## config.mk

```make
export PLATFORM = asap7
export DESIGN_NAME = regfile_write_arbiter_flat
export DESIGN_NICKNAME = d
export VERILOG_FILES = /design/src/rtl/regfile_write_arbiter_pkg.sv /design/src/rtl/regfile_write_arbiter_if.sv /design/src/rtl/regfile_write_arbiter_wb_fifo.sv /design/src/rtl/regfile_write_arbiter.sv /design/src/flat_wrapper.sv
export SDC_FILE = /design/constraint.sdc
export NUM_CORES = 1
export LEC_CHECK = 0
export BUFFER_PORTS_ARGS = -buffer_cell BUFx2_ASAP7_75t_R
export CAP_MARGIN = 20
export CORE_ASPECT_RATIO = 0.8
export CORE_MARGIN = 0.75
export CORE_UTILIZATION = 55
export CORNER = TC
export CTS_BUF_LIST = BUFx8_ASAP7_75t_R
export CTS_CLUSTER_DIAMETER = 20
export DETAILED_ROUTE_END_ITERATION = 12
export PLACE_DENSITY = 0.77
export RECOVER_POWER = 100
export SLEW_MARGIN = 25
export SYNTH_ARGS = -nofsm -noshare
export SYNTH_HDL_FRONTEND = slang
export SYNTH_SLANG_ARGS = --single-unit
```

## constraint.sdc

```tcl
# times in ps, capacitances in fF
create_clock -name clk -period 1130 [get_ports clk]
set_clock_uncertainty 10 [all_clocks]
set_input_delay 226 -clock clk [delete_from_list [all_inputs] [get_ports clk]]
set_output_delay 226 -clock clk [all_outputs]
set_load 10 [all_outputs]
```

## src/rtl/regfile_write_arbiter_pkg.sv

```systemverilog
`default_nettype none
// ============================================================================
// Module   : regfile_write_arbiter_pkg
// Brief    : Shared widths, zero-register constant and write-request type.
// Revision : 1.0 - initial release
// ============================================================================
package regfile_write_arbiter_pkg;

    localparam int REG_ADDR_W = 5;
    localparam int DATA_W     = 32;

    localparam logic [REG_ADDR_W-1:0] ZERO_REG = 5'd0;

    typedef struct packed {
        logic                  valid;
        logic [REG_ADDR_W-1:0] rg;
        logic [DATA_W-1:0]     data;
    } wr_req_t;

    function automatic wr_req_t idle_req();
        wr_req_t r;
        r.valid = 1'b0;
        r.rg    = ZERO_REG;
        r.data  = '0;
        return r;
    endfunction

endpackage
`default_nettype wire

```

## src/rtl/regfile_write_arbiter_if.sv

```systemverilog
`default_nettype none
// ============================================================================
// Module   : regfile_write_arbiter_if
// Brief    : Source ports, register-file write port and hazard query bundle.
// Revision : 1.0 - initial release
// ============================================================================
interface regfile_write_arbiter_if;
    import regfile_write_arbiter_pkg::*;

    logic                  a_valid;
    logic [REG_ADDR_W-1:0] a_rg;
    logic [DATA_W-1:0]     a_data;

    logic                  b_valid;
    logic                  b_ready;
    logic [REG_ADDR_W-1:0] b_rg;
    logic [DATA_W-1:0]     b_data;

    logic [REG_ADDR_W-1:0] write_rg;
    logic                  reg_write;
    logic [DATA_W-1:0]     write_data;

    logic [REG_ADDR_W-1:0] q_rg1;
    logic [REG_ADDR_W-1:0] q_rg2;
    logic                  q_hit1;
    logic                  q_hit2;
    logic [DATA_W-1:0]     q_data1;
    logic [DATA_W-1:0]     q_data2;

    logic                  stall_req;

    // The arbiter side: consumes both sources, owns the write port.
    modport master (
        input  a_valid, a_rg, a_data,
        input  b_valid, b_rg, b_data,
        output b_ready,
        output write_rg, reg_write, write_data,
        input  q_rg1, q_rg2,
        output q_hit1, q_hit2, q_data1, q_data2,
        output stall_req
    );

    modport slave (
        output a_valid, a_rg, a_data,
        output b_valid, b_rg, b_data,
        input  b_ready,
        input  write_rg, reg_write, write_data,
        output q_rg1, q_rg2,
        input  q_hit1, q_hit2, q_data1, q_data2,
        input  stall_req
    );

endinterface
`default_nettype wire

```

## src/rtl/regfile_write_arbiter_wb_fifo.sv

```systemverilog
`default_nettype none
// ============================================================================
// Module   : regfile_write_arbiter_wb_fifo
// Brief    : Long-latency result FIFO with per-entry kill and youngest-match
//            hazard lookup.
// Revision : 1.0 - initial release
// ============================================================================
module regfile_write_arbiter_wb_fifo
    import regfile_write_arbiter_pkg::*;
#(
    parameter int DEPTH = 4
)
(
    input  logic                  clk,
    input  logic                  rst,
    input  logic                  push,
    input  logic [REG_ADDR_W-1:0] push_rg,
    input  logic [DATA_W-1:0]     push_data,
    input  logic                  pop,
    input  logic                  kill,
    input  logic [REG_ADDR_W-1:0] kill_rg,
    input  logic [REG_ADDR_W-1:0] q_rg1,
    input  logic [REG_ADDR_W-1:0] q_rg2,
    output logic                  full,
    output logic                  empty,
    output wr_req_t               head,
    output logic                  q_hit1,
    output logic                  q_hit2,
    output logic [DATA_W-1:0]     q_data1,
    output logic [DATA_W-1:0]     q_data2
);

    localparam int PTR_W = $clog2(DEPTH);

    logic [PTR_W:0]          r_wr_ptr;
    logic [PTR_W:0]          r_rd_ptr;
    logic [DEPTH-1:0]        r_valid;
    logic [REG_ADDR_W-1:0]   r_rg   [DEPTH];
    logic [DATA_W-1:0]       r_data [DEPTH];

    logic [PTR_W:0]          w_count;
    logic [PTR_W-1:0]        w_wr_idx;
    logic [PTR_W-1:0]        w_rd_idx;

    assign w_count  = r_wr_ptr - r_rd_ptr;
    assign w_wr_idx = r_wr_ptr[PTR_W-1:0];
    assign w_rd_idx = r_rd_ptr[PTR_W-1:0];
    assign full     = (w_count == (PTR_W+1)'(DEPTH));
    assign empty    = (r_wr_ptr == r_rd_ptr);

    assign head.valid = r_valid[w_rd_idx];
    assign head.rg    = r_rg[w_rd_idx];
    assign head.data  = r_data[w_rd_idx];

    // The push assignment comes last so an entry written this edge is never
    // caught by a kill issued in the same cycle.
    always_ff @(posedge clk) begin
        if (rst) begin
            r_wr_ptr <= '0;
            r_rd_ptr <= '0;
            r_valid  <= '0;
        end else begin
            if (kill) begin
                for (int i = 0; i < DEPTH; i++) begin
                    if (r_rg[i] == kill_rg) begin
                        r_valid[i] <= 1'b0;
                    end
                end
            end
            if (pop) begin
                r_rd_ptr <= r_rd_ptr + 1'b1;
            end
            if (push) begin
                r_valid[w_wr_idx] <= 1'b1;
                r_wr_ptr          <= r_wr_ptr + 1'b1;
            end
        end
    end

    always_ff @(posedge clk) begin
        if (push) begin
            r_rg[w_wr_idx]   <= push_rg;
            r_data[w_wr_idx] <= push_data;
        end
    end

    // Scan oldest to youngest so the last live match found wins.
    always_comb begin
        logic [PTR_W-1:0] v_idx;
        v_idx   = '0;
        q_hit1  = 1'b0;
        q_hit2  = 1'b0;
        q_data1 = '0;
        q_data2 = '0;
        for (int i = 0; i < DEPTH; i++) begin
            v_idx = w_rd_idx + PTR_W'(i);
            if (((PTR_W+1)'(i) < w_count) && r_valid[v_idx]) begin
                if ((q_rg1 != ZERO_REG) && (r_rg[v_idx] == q_rg1)) begin
                    q_hit1  = 1'b1;
                    q_data1 = r_data[v_idx];
                end
                if ((q_rg2 != ZERO_REG) && (r_rg[v_idx] == q_rg2)) begin
                    q_hit2  = 1'b1;
                    q_data2 = r_data[v_idx];
                end
            end
        end
    end

endmodule
`default_nettype wire

```

## src/rtl/regfile_write_arbiter.sv

```systemverilog
`default_nettype none
// ============================================================================
// Module   : regfile_write_arbiter
// Brief    : Single write-port owner for the register file, merging pipeline
//            writeback with buffered long-latency results.
// Revision : 1.0 - initial release
// ============================================================================
module regfile_write_arbiter
    import regfile_write_arbiter_pkg::*;
#(
    parameter int DEPTH        = 4,
    parameter int STARVE_LIMIT = 8
)
(
    input  logic                   clk,
    input  logic                   rst,
    regfile_write_arbiter_if.master bus
);

    localparam int CNT_W = $clog2(STARVE_LIMIT + 1);
    localparam logic [CNT_W-1:0] CNT_MAX = CNT_W'(STARVE_LIMIT);

    logic             w_full;
    logic             w_empty;
    wr_req_t          w_head;
    logic             w_a_issue;
    logic             w_push;
    logic             w_pop;
    wr_req_t          w_next;
    logic [CNT_W-1:0] w_cnt_next;

    wr_req_t          r_out;
    logic [CNT_W-1:0] r_cnt;
    logic             r_stall;

    assign w_a_issue   = bus.a_valid && (bus.a_rg != ZERO_REG);
    assign bus.b_ready = !w_full && !rst;
    assign w_push      = bus.b_valid && bus.b_ready && (bus.b_rg != ZERO_REG);

    // A stalled head would pop ahead of A, but an A that arrives anyway wins;
    // both cases reduce to "pop whenever A is not issuing".
    assign w_pop = !w_a_issue && !w_empty;

    regfile_write_arbiter_wb_fifo #(
        .DEPTH (DEPTH)
    ) u_wb_fifo (
        .clk       (clk),
        .rst       (rst),
        .push      (w_push),
        .push_rg   (bus.b_rg),
        .push_data (bus.b_data),
        .pop       (w_pop),
        .kill      (w_a_issue),
        .kill_rg   (bus.a_rg),
        .q_rg1     (bus.q_rg1),
        .q_rg2     (bus.q_rg2),
        .full      (w_full),
        .empty     (w_empty),
        .head      (w_head),
        .q_hit1    (bus.q_hit1),
        .q_hit2    (bus.q_hit2),
        .q_data1   (bus.q_data1),
        .q_data2   (bus.q_data2)
    );

    // A killed head still takes its slot but leaves the write port idle.
    always_comb begin
        w_next = idle_req();
        if (w_a_issue) begin
            w_next.valid = 1'b1;
            w_next.rg    = bus.a_rg;
            w_next.data  = bus.a_data;
        end else if (w_pop && w_head.valid) begin
            w_next = w_head;
        end
    end

    always_comb begin
        w_cnt_next = r_cnt;
        if (w_empty || w_pop) begin
            w_cnt_next = '0;
        end else if (r_cnt != CNT_MAX) begin
            w_cnt_next = r_cnt + 1'b1;
        end
    end

    always_ff @(posedge clk) begin
        if (rst) begin
            r_out   <= idle_req();
            r_cnt   <= '0;
            r_stall <= 1'b0;
        end else begin
            r_out   <= w_next;
            r_cnt   <= w_cnt_next;
            r_stall <= (w_cnt_next == CNT_MAX);
        end
    end

    assign bus.reg_write  = r_out.valid;
    assign bus.write_rg   = r_out.rg;
    assign bus.write_data = r_out.data;
    assign bus.stall_req  = r_stall;

endmodule
`default_nettype wire
```

## src/flat_wrapper.sv

```systemverilog
// flat-port wrapper written by rule: the top's interface ports become plain ports
module regfile_write_arbiter_flat import regfile_write_arbiter_pkg::*;
#(
    parameter int DEPTH        = 4,
    parameter int STARVE_LIMIT = 8
)
  (clk, rst, bus_a_valid, bus_a_rg, bus_a_data, bus_b_valid, bus_b_rg, bus_b_data, bus_b_ready, bus_write_rg, bus_reg_write, bus_write_data, bus_q_rg1, bus_q_rg2, bus_q_hit1, bus_q_hit2, bus_q_data1, bus_q_data2, bus_stall_req);
  regfile_write_arbiter_if bus_i ();
  input  logic clk;
  input  logic rst;
  input wire logic [$bits(bus_i.a_valid)-1:0] bus_a_valid;
  input wire logic [$bits(bus_i.a_rg)-1:0] bus_a_rg;
  input wire logic [$bits(bus_i.a_data)-1:0] bus_a_data;
  input wire logic [$bits(bus_i.b_valid)-1:0] bus_b_valid;
  input wire logic [$bits(bus_i.b_rg)-1:0] bus_b_rg;
  input wire logic [$bits(bus_i.b_data)-1:0] bus_b_data;
  output wire logic [$bits(bus_i.b_ready)-1:0] bus_b_ready;
  output wire logic [$bits(bus_i.write_rg)-1:0] bus_write_rg;
  output wire logic [$bits(bus_i.reg_write)-1:0] bus_reg_write;
  output wire logic [$bits(bus_i.write_data)-1:0] bus_write_data;
  input wire logic [$bits(bus_i.q_rg1)-1:0] bus_q_rg1;
  input wire logic [$bits(bus_i.q_rg2)-1:0] bus_q_rg2;
  output wire logic [$bits(bus_i.q_hit1)-1:0] bus_q_hit1;
  output wire logic [$bits(bus_i.q_hit2)-1:0] bus_q_hit2;
  output wire logic [$bits(bus_i.q_data1)-1:0] bus_q_data1;
  output wire logic [$bits(bus_i.q_data2)-1:0] bus_q_data2;
  output wire logic [$bits(bus_i.stall_req)-1:0] bus_stall_req;
  assign bus_i.a_valid = bus_a_valid;
  assign bus_i.a_rg = bus_a_rg;
  assign bus_i.a_data = bus_a_data;
  assign bus_i.b_valid = bus_b_valid;
  assign bus_i.b_rg = bus_b_rg;
  assign bus_i.b_data = bus_b_data;
  assign bus_b_ready = bus_i.b_ready;
  assign bus_write_rg = bus_i.write_rg;
  assign bus_reg_write = bus_i.reg_write;
  assign bus_write_data = bus_i.write_data;
  assign bus_i.q_rg1 = bus_q_rg1;
  assign bus_i.q_rg2 = bus_q_rg2;
  assign bus_q_hit1 = bus_i.q_hit1;
  assign bus_q_hit2 = bus_i.q_hit2;
  assign bus_q_data1 = bus_i.q_data1;
  assign bus_q_data2 = bus_i.q_data2;
  assign bus_stall_req = bus_i.stall_req;
  regfile_write_arbiter #(.DEPTH(DEPTH), .STARVE_LIMIT(STARVE_LIMIT)) u_core (.clk(clk), .rst(rst), .bus(bus_i));
endmodule
```

# After elaboration in Yosys (flattened, before gate mapping)
# Memory sizes are Yosys's and may differ from the RTL's. A register that Yosys moved wholly into a read port is not among the register bits.
# Index checks and enable logic that the tools add are counted.
# totals
n_memories	2
mem_bits_rw	148
register_bits	53
inputBits	88
elab_cells	131
# mem_list
name	words	word_bits	rd	rd_ports_with_merged_regs	write_ports	line_no	rtl
u_core.u_wb_fifo.r_data	4	32	4	1	1	regfile_write_arbiter_wb_fifo.sv:39	logic [DATA_W-1:0] r_data [DEPTH];
u_core.u_wb_fifo.r_rg	4	5	8	1	1	regfile_write_arbiter_wb_fifo.sv:38	logic [REG_ADDR_W-1:0] r_rg [DEPTH];
# op_classes
n_reduce_logical	28
bitwise_logic	1
n_mux	59
eq_ne	16
addsub	7
n_lt_le_gt_ge	10
# ops
cell	count
$mux 32	16
$mux 38	2
$eq 5x5->1	12
$mux 1	27
$mux 4	5
$reduce_bool 5->1	4
$logic_and 1x1->1	19
$lt 2x3->1 const B	5
$bmux 1 s2	4
$mux 2	4
$add 3x1->3 const B	2
$lt 1x3->1 const A	2
$lt 2x3->1 const A	2
$add 2x2->2 const B	2
$add 4x1->4 const B	1
$eq 4x4->1 const B	1
$logic_not 1->1	4
$ne 4x4->1 const B	1
$or 4x4->4	1
$eq 3x3->1	1
$eq 3x3->1 const B	1
$sub 3x3->3	1
$add 2x1->2 const B	1
$demux 1 s2	1
other kinds (2)	2

# Logic depth before layout (Yosys ltp)
# Gate-level depths: netlist (run 1).
# depth
word_depth	10
mapped_depth	16
depth_no_buf	10

# Modules after synthesis
# Synthesis (run 1) repeated with hierarchy kept, for this count alone.
# hier_totals
cells_unflattened	2155
hier_area_um2	237.056
# by_module_without_submodules
mod	seq_area_each_um2	n_inst	area_per_inst_um2	cells_per_inst
regfile_write_arbiter_wb_fifo	46.656	1	208.188	1914
regfile_write_arbiter	12.539	1	28.868	241

# Least setup slack after synthesis (run 1)
# OpenSTA, ideal clock, no wires.
# synth_path
kind	input-to-output
from	in bus_q_rg2[4]
to	out bus_q_data2[10]
required_time_ps	894.0
setup_slack_ps	326.8
arrival_time_ps	567.2
path_stages	9
cell_sequence	BUFx2 OR5x1 AND2x2 AO21x1 OA211x2 AND2x4 AND2x4 BUFx2 AOI221x1
# synth_between
elab_chain_cells	10
# synth_rtl
element	line_no	rtl
start, declared	flat_wrapper.sv:22	input wire logic [$bits(bus_i.q_rg2)-1:0] bus_q_rg2;
$eq 5x5->1 / $reduce_bool 5->1 (equally long branches)	regfile_write_arbiter_wb_fifo.sv:102	if ((q_rg2 != ZERO_REG) && (r_rg[v_idx] == q_rg2)) begin
$logic_and 1x1->1	regfile_write_arbiter_wb_fifo.sv:102	
$mux 32	regfile_write_arbiter_wb_fifo.sv:102	
$mux 32	regfile_write_arbiter_wb_fifo.sv:97	if (((PTR_W+1)'(i) < w_count) && r_valid[v_idx]) begin
$mux 32	regfile_write_arbiter_wb_fifo.sv:102	
$mux 32	regfile_write_arbiter_wb_fifo.sv:97	
$mux 32	regfile_write_arbiter_wb_fifo.sv:102	
$mux 32	regfile_write_arbiter_wb_fifo.sv:97	
$mux 32	regfile_write_arbiter_wb_fifo.sv:102	
$mux 32 *	regfile_write_arbiter_wb_fifo.sv:97	
end, declared	flat_wrapper.sv:26	output wire logic [$bits(bus_i.q_data2)-1:0] bus_q_data2;
# Every way passes the cells marked *; elsewhere a longest branch is shown, timed or not.

# Final worst setup path (run 1)
# layout_path
from	reg u_core.u_wb_fifo.r_rd_ptr[1]
to	out bus_q_data1[3]
# layout_between
elab_chain_cells	10
# layout_rtl
element	line_no	rtl
start, declared	regfile_write_arbiter_wb_fifo.sv:36	logic [PTR_W:0] r_rd_ptr;
start signal, assigned	regfile_write_arbiter_wb_fifo.sv:71	r_rd_ptr <= r_rd_ptr + 1'b1;
$sub 3x3->3 (tied with other cells)	regfile_write_arbiter_wb_fifo.sv:45	assign w_count = r_wr_ptr - r_rd_ptr;
$lt 1x3->1 (tied with other cells)	regfile_write_arbiter_wb_fifo.sv:97	
$logic_and 1x1->1 / $eq 5x5->1 (equally long branches)	regfile_write_arbiter_wb_fifo.sv:97, regfile_write_arbiter_wb_fifo.sv:98	
$mux 32 / $logic_and 1x1->1 (equally long branches)	regfile_write_arbiter_wb_fifo.sv:97, regfile_write_arbiter_wb_fifo.sv:98	
$mux 32	regfile_write_arbiter_wb_fifo.sv:98	if ((q_rg1 != ZERO_REG) && (r_rg[v_idx] == q_rg1)) begin
$mux 32	regfile_write_arbiter_wb_fifo.sv:97	
$mux 32	regfile_write_arbiter_wb_fifo.sv:98	
$mux 32	regfile_write_arbiter_wb_fifo.sv:97	
$mux 32	regfile_write_arbiter_wb_fifo.sv:98	
$mux 32 *	regfile_write_arbiter_wb_fifo.sv:97	
end, declared	flat_wrapper.sv:25	output wire logic [$bits(bus_i.q_data1)-1:0] bus_q_data1;
# Every way passes the cells marked *; elsewhere a longest branch is shown, timed or not. The select of a mux whose other input is x is not followed.

==> results of run 1 <==
## layer usage
metal,part of all wire [%],vias up
M1,-,7112
M6,0.033,0
M4,17,207
M7,0,-
M5,3.0,5
M3,44,1670
M2,36,9946
## worst max path at each step
stage,start,end,slack [ps],cells past startpoint
after floorplan,bus_q_rg2[4],bus_q_data2[10],327,9
after global placement,u_core.u_wb_fifo.r_rd_ptr[1],bus_q_data2[17],256,10
after detailed placement,u_core.u_wb_fifo.r_rd_ptr[1],bus_q_data2[17],249,10
after CTS,u_core.u_wb_fifo.r_rd_ptr[1],bus_q_data2[17],159,10
after global routing,u_core.u_wb_fifo.r_rd_ptr[1],bus_q_data1[11],66,11
final,u_core.u_wb_fifo.r_rd_ptr[1],bus_q_data1[3],88,11
## flip-flops by register name, indices dropped and copies added (netlist names), named ones only
register                   cells
u_core.u_wb_fifo.r_rd_ptr      3
u_core.u_wb_fifo.r_rg         20
u_core.r_cnt                   4
u_core.bus.write_data         32
u_core.bus.write_rg            5
u_core.u_wb_fifo.r_valid       4
u_core.bus.reg_write           1
u_core.u_wb_fifo.r_wr_ptr      3
u_core.bus.stall_req           1
u_core.u_wb_fifo.r_data      128
## critical path, delay by kind of cell (launching register included)
kind,cells,cell delay [ps]
buffers and inverters,5,359
AO/OA/AOI/OAI,4,127
AND/OR/NAND/NOR,2,55
flip-flops,1,128
## where the power goes
part	leakage, nW	internal [mW]	switching [mW]	total (mW)
Combinational	179	0.300	0.274	0.574
Clock	8.30	0.0983	0.0796	0.178
Sequential	45.9	0.320	0.0841	0.404
Total	234	0.719	0.438	1.16
## layout make-up
cell class                 count  area, sq um  area share (%)
inverter                     145         6.39            2.56
clock buffer                  32         5.60            2.25
timing repair buffer         224         18.6            7.45
sequential                   203         59.3            23.8
multi-input combinational   1492          155            62.1
tap                          136         3.97            1.59
clock inverter                12        0.729           0.292
## metrics by stage
stage | total power, mW | cell area [sq um]
2_1_floorplan | 0.906 | 234
3_3_place_gp | 0.964 | 240
3_5_place_dp | 0.971 | 240
4_1_cts | 1.14 | 247
5_1_grt | 1.19 | 249
6_report | 1.16 | 249
## cell families after synthesis
logic type	count (synthesis)	share of synthesized area, %
adder cells (fa/ha/maj)	1	0.0872
flip-flops	203	25.3
AND/OR/NAND/NOR	669	25.7
XOR/XNOR	55	3.79
AO/OA/AOI/OAI	767	36.5
buffers and inverters	322	8.63
## cell usage after synthesis, types with 21 or more instances
cell,number
AND2x2,221
AND3x1,57
AO21x1,393
AOI21x1,21
AOI221x1,77
BUFx2,152
DFFHQNx1,203
INVx1,144
NAND2x1,167
NOR2x1,154
OA211x2,102
OA21x2,92
OAI21x1,31
OR3x1,27
XNOR2x2,34
==> impl_results.md, run 1 <==
- Sequential fraction of the synthesis area: 25.3%
- F_max: 960 MHz
- Share of layout cells above drive strength 1: 35.9%
- Crit-path max FO: 50
- Final Net Count: 2180
- First-pass GRT wire length: 8970 um
- Post-synth top area share: 25.3%
- Worst flop-to-flop path startpoint: u_core.u_wb_fifo.r_rd_ptr[0]
- Largest net degree at the start of global routing: 156
- Vias per inst: 8.44
- Number of max-cap violations: 0
- Worst setup EP type: output pin
- Most common cell after layout, fill and taps aside: AO21x1
- Die X: 24.6 um
- Hold path depth: 1
- Slowest cell delay on critical path: 128 ps
- M3 usage: 26.2%
- Synthesized flop and latch total: 203
- Gr ovfl total: 0
- Worst hold path type: register to register
- Ant diodes: 0
- Synth Area per Inst: 0.116 sq um
- Core ar.: 423 sq um
- Flop-to-flop setup slack: 411 ps
- Worst-margin pin slew: 320 ps
- CTS Hold Bufs: 0
- Total GRT Usage: 14.2%
- Final Max Tran Viols: 11
- Mapped cell area: 234 sq um
- Ys async rst share: 0%
- Syn_nets: 2106
- CTS resizes: 0
- Fin util: 58.9%
- Grt M4 use: 5.92%
- Tmin final: 1042 ps
- PwrDens: 4640 nW/um^2
- Drt pass-1 iters: 5
- IO Pins: 194
- Row cnt: 68
- HPWL Detailed: 4190 um
- CP required: 894 ps
- Synth Warn #: 1
- Hold Vio Cnt, Final: 0
- DRC violations left: 0
- RSZ-0062 raised after global routing: false
- Yosys cell types: 41
- Vias in the first global route: 16400
- Die Y: 20.0 um
- Syn Inst Count: 2017
- Non-Filler Instances: 2244
- Input/output buffers: 193
- Critical path data arrival time: 806 ps
- Routability cong.: 0.617
- Dpl ws: 249 ps
- R2R depth: 12
- Initial Util: 55.3%
- Peak supply drop: 1.56 mV
- Status: finished with violations
- Fillers: 2140
- Die area: 490 sq um
- Worst path slowest cell: DFFHQNx3
- Kind of critical path: register to output pin
- DRT M2 WL: 2160 um
- Worst hold slack: 59.7 ps
- Hold_sp: u_core.r_cnt[3]
- H-tree Lvls: 1
- Routed len/inst: 2.69 um
- Clk pin slew, worst setup/hold paths: 16 ps
- Total number of vias: 18900
- Min-Delay Endpoint: u_core.r_cnt[0]
- Gr busiest metal: M2
- Setup TNS: 0 ps
- Post-CTS setup buffer count: 0
- Clock tree sinks: 203
- Root Driver: BUFx8
- Synth area leader: DFFHQNx1
- Clk buf depth: 3
- Cell mode on critical path: BUFx2
- Sequence of cells on the critical path: INVx3 > BUFx2 > AOI21x1 > AO21x1 > OA21x2 > AND4x1 > BUFx3 > NOR2x1 > BUFx2 > AOI221x1 > BUFx2
- # setup viols final: 0
- Final ANT Viol Nets: 0
- Clock Latency Late Sink: 83 ps
- Rel. slew slack: -0.0928%
- Area growth syn-to-layout: 6.44%
- DR WL M4: 1030 um
- CP Launch Type: register
- Failing checks: slew limit
- Cts bufs inserted: 25
- GR M2 Demand/Resource: 34.6%
- TritonCTS clock tree: built
- Slack of the critical path: 87.8 ps
- Largest cells by area after synthesis: DFFHQNx1, AO21x1, AND2x2
- Leakage: 234 nW
- Dpl cells: 2189
- Routed wire length: 6030 um
- M3 wire length: 2650 um
- Most frequent cells in the layout: AO21x1, AND2x2, BUFx2
- Reg2reg end: u_core.u_wb_fifo.r_data[2][24]
- DR iter-0 viols: 439
- Ys flop type: DFFHQNx1
- Final period util: 92.2%
Power figures use the tool's default switching activity.
==> run 2: changes to the inputs <==
CELL_PAD_IN_SITES_DETAIL_PLACEMENT = 0   (was not set)
CELL_PAD_IN_SITES_GLOBAL_PLACEMENT = 2   (was not set)
CORE_UTILIZATION = 42   (was 55)
PLACE_DENSITY = not set   (was 0.77)
PLACE_DENSITY_LB_ADDON = 0.1   (was not set)
==> impl_results.md, run 2 (synthesized netlist as in run 1, its figures left out) <==
- Largest register FFs: 128 (unchanged)
- Fillers: 2978 (+39%)
- Sequence of cells on the critical path: BUFx10 > BUFx24 > AND2x2 > AOI211x1 > OAI22x1 > AOI221x1 > AND3x1 > BUFx6f > AO21x1 > OAI21x1 > AOI221x1 > BUFx2
- Final period util: 89.7% (-2.5 points)
- Gr ovfl total: 0 (unchanged)
- Tmin final: 1014 ps (-28.3 ps)
- Cts bufs inserted: 27 (+8.0%)
- Peak supply drop: 1.47 mV (-5.7%)
- Crit path buffers/inverters: 4 (-1)
- Flop pwr share: 34.4% (-0.6 points)
- Kind of critical path: register to output pin
- Drt pass-1 iters: 6 (+1)
- Final Net Count: 2181 (+0.046%)
- Clock power frac: 16.6% (+1.2 points)
- Cell mode on critical path: AOI221x1
- Clock Latency Late Sink: 84 ps (about the same)
- Rel. slew slack: -11.8% (-12 points)
- Area growth syn-to-layout: 7.26%
- Number of max-cap violations: 0 (unchanged)
- Reg with most FFs: u_core.u_wb_fifo.r_data
- Core ar.: 555 sq um (+31%)
- Critical path data arrival time: 778 ps (-28 ps)
- DRT M2 WL: 3100 um (+44%)
- H-tree Lvls: 1 (unchanged)
- Final ANT Viol Nets: 0 (unchanged)
- Hold Vio Cnt, Final: 0 (unchanged)
- Clk buf depth: 3 (unchanged)
- Vias in the first global route: 16100 (-1.7%)
- Routed len/inst: 3.01 um (+12%)
- Worst-margin pin slew: 358 ps (+37.6 ps)
- Final Max Tran Viols: 65 (+54)
- Failing checks: slew limit
- Worst path slowest cell: DFFHQNx1
- Net Sw Frac: 38.0% (+0.13 points)
- Crit-path max FO: 95 (+90%)
- Most frequent cells in the layout: AO21x1, AND2x2, BUFx2
- F_max: 986 MHz (+2.8%)
- DR iter-0 viols: 424 (-3.4%)
- Row cnt: 78 (+15%)
- Ant diodes: 0 (unchanged)
- Input/output buffers: 193 (unchanged)
- Worst setup EP type: output pin
- First-pass GRT wire length: 9920 um (+11%)
- Root Driver: BUFx8
- Initial Util: 42.2% (-13 points)
- Status: finished with violations
- Clock tree sinks: 203 (unchanged)
- Dpl cells: 2255 (+3.0%)
- IO Pins: 194 (unchanged)
- RSZ-0062 raised after global routing: false
- Routability cong.: 0.585 (-5.2%)
- Sw Pwr: 448 uW (+2.4%)
- Clk pin slew, worst setup/hold paths: 16 ps (about the same)
- CP required: 894 ps (about the same)
- Multi-input logic area: 155 sq um (unchanged)
- Share of layout cells above drive strength 1: 35.8% (-0.051 points)
- Setup TNS: 0 ps (unchanged)
- # setup viols final: 0 (unchanged)
- CTS Hold Bufs: 0 (unchanged)
- Most common cell after layout, fill and taps aside: AO21x1
- M3 wire length: 2980 um (+12%)
- Slowest cell delay on critical path: 171 ps (+43 ps)
- Largest net degree at the start of global routing: 174 (+12%)
- Total number of vias: 18800 (-0.81%)
- Total GRT Usage: 12.9% (-1.3 points)
- Worst hold path type: register to register
- Reg area: 59.3 sq um (unchanged)
- Routed wire length: 6950 um (+15%)
- Die Y: 22.6 um (+13%)
- HPWL Detailed: 4810 um (+15%)
- TritonCTS clock tree: built
- CTS resizes: 0 (unchanged)
- PwrDens: 4700 nW/um^2 (+1.3%)
- Internal power: 732 uW (+1.8%)
- Die area: 631 sq um (+29%)
- Non-Filler Instances: 2307 (+2.8%)
- CP Launch Type: register
- Post-CTS setup buffer count: 0 (unchanged)
- Die X: 27.9 um (+14%)
- Logic pwr share: 48.9% (-0.8 points)
- Leakage: 233 nW (-0.27%)
- Vias per inst: 8.14 (-3.5%)
- DRC violations left: 0 (unchanged)
- Delay-heaviest family, CP: buffers and inverters
- DR WL M4: 736 um (-29%)
- Worst hold slack: 61.4 ps (+1.66 ps)
run 2: path summary, 6_finish.rpt:
check / startpoint / endpoint / slack [ps] / cells past startpoint
min: u_core.u_wb_fifo.r_data[3][27] / u_core.u_wb_fifo.r_data[3][27] / 61 / 2
max reg2reg: u_core.u_wb_fifo.r_rd_ptr[1] / u_core.u_wb_fifo.r_data[0][11] / 378 / 8
max: u_core.u_wb_fifo.r_rd_ptr[1] / bus_q_data1[26] / 116 / 12
min reg2reg: u_core.u_wb_fifo.r_data[3][27] / u_core.u_wb_fifo.r_data[3][27] / 61 / 2
run 2: layer usage:
layer / up-vias / part of all wire (%) / GRT usage, %
M2: 10500 / 45 / 33.7
M6: 0 / 0 / 0
M5: 0 / 1.9 / 1.60
M3: 1075 / 43 / 23.5
M7: - / 0 / 0
M1: 7115 / - / -
M4: 133 / 11 / 4.19
run 2: power groups by stage:
stage	combinational [mW]	clock [mW]	sequential (mW)
global route	0.603	0.206	0.412
floorplan	0.512	0	0.394
detailed placement	0.570	0	0.413
CTS	0.571	0.198	0.406
global placement	0.567	0	0.413
finish	0.578	0.196	0.406
run 2: final cells by class:
cell class | count | area share (%)
timing repair buffer | 223 | 7.14
clock buffer | 37 | 2.58
clock inverter | 11 | 0.261
multi-input combinational | 1492 | 61.6
sequential | 203 | 23.6
tap | 196 | 2.28
inverter | 145 | 2.54
run 2: stage by stage:
| step | power, mW | worst slack, ps | utilization (%) | area, sq um |
|---|---|---|---|---|
| after floorplan | 0.906 | 327 | - | 234 |
| after global placement | 0.980 | 260 | 43.7 | 243 |
| after detailed placement | 0.983 | 254 | 43.8 | 243 |
| after CTS | 1.18 | 159 | 45.1 | 250 |
| after global routing | 1.22 | 84.8 | 45.3 | 251 |
| final | 1.18 | 116 | 45.3 | 251 |
run 2: worst min-delay path, cell delays in order (launching register included):
cell and delay, ps:
DFFHQNx1 50, INVx1 13, AO21x1 22
==> run 3: changes to the inputs <==
PLACE_DENSITY = 0.95   (was not set)
PLACE_DENSITY_LB_ADDON = not set   (was 0.1)
==> impl_results.md, run 3 (synthesized netlist as in run 1, its figures left out) <==
- Peak supply drop: 1.47 mV (+0.17%)
- Input/output buffers: 193 (unchanged)
- Delay-heaviest family, CP: simple AND/OR/NAND/NOR gates
- Worst hold path type: register to register
- Die area: 631 sq um (unchanged)
- HPWL Detailed: 4560 um (-5.4%)
- CTS resizes: 0 (unchanged)
- Internal power: 731 uW (-0.17%)
- Leakage: 235 nW (+0.72%)
- Worst-margin pin slew: 364 ps (+6.41 ps)
- Root Driver: BUFx8
- Worst Setup SP: u_core.u_wb_fifo.r_rd_ptr[0]
- R2R depth: 10 (+2)
- M3 wire length: 2850 um (-4.3%)
- Row cnt: 78 (unchanged)
- Rel. slew slack: -13.9% (-2.0 points)
- Clk buf depth: 3 (unchanged)
- Crit-path max FO: 46 (-52%)
- Total number of vias: 18800 (+0.22%)
- Reg with most FFs: u_core.u_wb_fifo.r_data
- Crit path buffers/inverters: 1 (-3)
- IO Pins: 194 (unchanged)
- DR WL M4: 885 um (+20%)
- Worst setup EP type: output pin
- Setup TNS: 0 ps (unchanged)
- Vias in the first global route: 16300 (+0.79%)
- RSZ-0062 raised after global routing: false
- TritonCTS clock tree: built
- Gr ovfl total: 0 (unchanged)
- Drt pass-1 iters: 4 (-2)
- Die Y: 22.6 um (unchanged)
- Critical path data arrival time: 818 ps (+40 ps)
- Routed len/inst: 2.80 um (-6.9%)
- Tmin final: 1054 ps (+40.0 ps)
- Clock Latency Late Sink: 87 ps (+2 ps)
- Hold Vio Cnt, Final: 0 (unchanged)
- Largest register FFs: 128 (unchanged)
- Routability cong.: 0.588 (+0.55%)
- Worst path slowest cell: DFFHQNx1
- Number of max-cap violations: 0 (unchanged)
- Slack of the critical path: 76.1 ps (-40.0 ps)
- PwrDens: 4660 nW/um^2 (-0.81%)
- Core ar.: 555 sq um (unchanged)
- Post-CTS setup buffer count: 0 (unchanged)
- Total power: 1.17 mW (-0.65%)
- CP Launch Type: register
- DRT M2 WL: 2580 um (-17%)
- Final ANT Viol Nets: 0 (unchanged)
- Largest net degree at the start of global routing: 168 (-3.4%)
- Routed wire length: 6460 um (-7.0%)
- Clock power frac: 16.2% (-0.4 points)
- Logic pwr share: 49.1% (+0.2 points)
- Slowest cell delay on critical path: 206 ps (+35 ps)
- Sw Pwr: 442 uW (-1.4%)
- Total GRT Usage: 11.9% (-0.98 points)
- Area growth syn-to-layout: 7.43%
- Clock tree sinks: 203 (unchanged)
- Cts bufs inserted: 27 (unchanged)
- Worst flop-to-flop path startpoint: u_core.u_wb_fifo.r_rd_ptr[0]
- Reg2reg end: u_core.u_wb_fifo.r_data[1][0]
- H-tree Lvls: 1 (unchanged)
- Dpl ws: 226 ps (-27.9 ps)
- Die X: 27.9 um (unchanged)
- Clk pin slew, worst setup/hold paths: 15 ps (about the same)
- Ant diodes: 0 (unchanged)
- Final Max Tran Viols: 47 (-28%)
- Net Sw Frac: 37.7% (-0.30 points)
- Cell count along the critical path: 9 (-3)
- F_max: 949 MHz (-3.8%)
- Most common cell after layout, fill and taps aside: AO21x1
- Vias per inst: 8.16 (+0.26%)
- Share of layout cells above drive strength 1: 35.7% (-0.078 points)
- Fillers: 2851 (-4.3%)
- Status: finished with violations
- Final period util: 93.3% (+3.5 points)
- First-pass GRT wire length: 9400 um (-5.2%)
- DRC violations left: 0 (unchanged)
- Flop-to-flop setup slack: 297 ps (-81 ps)
- Kind of critical path: register to output pin
- Crit path to: bus_q_data1[30]
- # setup viols final: 0 (unchanged)
- CP required: 894 ps (about the same)
- Sequence of cells on the critical path: XOR2x2 > OR3x1 > OA21x2 > AND5x1 > AND3x1 > AND2x4 > AO221x1 > AO22x1 > BUFx2
- DR iter-0 viols: 571 (+35%)
- CTS Hold Bufs: 0 (unchanged)
- Flop pwr share: 34.7% (+0.3 points)
- Failing checks: slew limit
- Final Net Count: 2180 (-0.046%)
- Most frequent cells in the layout: AO21x1, AND2x2, BUFx2
- Worst hold slack: 60.6 ps (-0.747 ps)
- Initial Util: 42.2% (unchanged)
==> run 3: worst register-to-register path: stages, from the launching register on <==
cell and delay, ps:
DFFHQNx1 206, INVx2 64, NAND2x1 37, FAx1 33
XNOR2x2 39, OA31x2 32, AND3x1 47, AND3x1 110
BUFx2 144, NOR2x1 73, AO21x1 29
==> run 3: power by group through the flow <==
| stage | clock network, mW | registers [mW] | logic [mW] |
|---|---|---|---|
| finish | 0.190 | 0.407 | 0.576 |
| global route | 0.200 | 0.412 | 0.599 |
| CTS | 0.193 | 0.406 | 0.566 |
| detailed placement | 0 | 0.413 | 0.564 |
| global placement | 0 | 0.412 | 0.559 |
| floorplan | 0 | 0.394 | 0.512 |
==> run 3: per-stage QoR <==
step | util (%) | cells | cell area, sq um
finish | 45.3 | 2306 | 252
global route | 45.3 | 2306 | 252
CTS | 44.9 | 2298 | 249
detailed placement | 43.7 | 2250 | 242
global placement | 43.6 | 2248 | 242
floorplan | - | 2017 | 234
==> run 3: layout make-up <==
class	count	area [sq um]	area share, %
Inverter	145	6.39	2.54
Clock buffer	36	6.30	2.50
Sequential cell	203	59.2	23.5
Timing Repair Buffer	222	18.5	7.35
Multi-Input combinational cell	1492	155	61.5
Clock inverter	12	0.700	0.278
Tap cell	196	5.72	2.27
==> run 3: worst min-delay path by stage <==
stage / startpoint / end / cells past startpoint
final: u_core.r_cnt[3] / u_core.r_cnt[0] / 1
after global routing: u_core.r_cnt[3] / u_core.r_cnt[0] / 1
after CTS: u_core.r_cnt[3] / u_core.r_cnt[0] / 1
after detailed placement: u_core.u_wb_fifo.r_data[3][4] / u_core.u_wb_fifo.r_data[3][4] / 2
after global placement: u_core.r_cnt[3] / u_core.r_cnt[0] / 1
after floorplan: u_core.u_wb_fifo.r_data[3][30] / u_core.u_wb_fifo.r_data[3][30] / 2
==> run 3: routing by layer <==
metal / GRT usage (%) / vias up / part of all wire, %
M7: 0 / - / 0
M6: 0 / 0 / 0.031
M5: 1.66 / 4 / 2.2
M4: 4.24 / 157 / 14
M3: 22.1 / 1312 / 44
M2: 30.2 / 10200 / 40
M1: - / 7116 / -
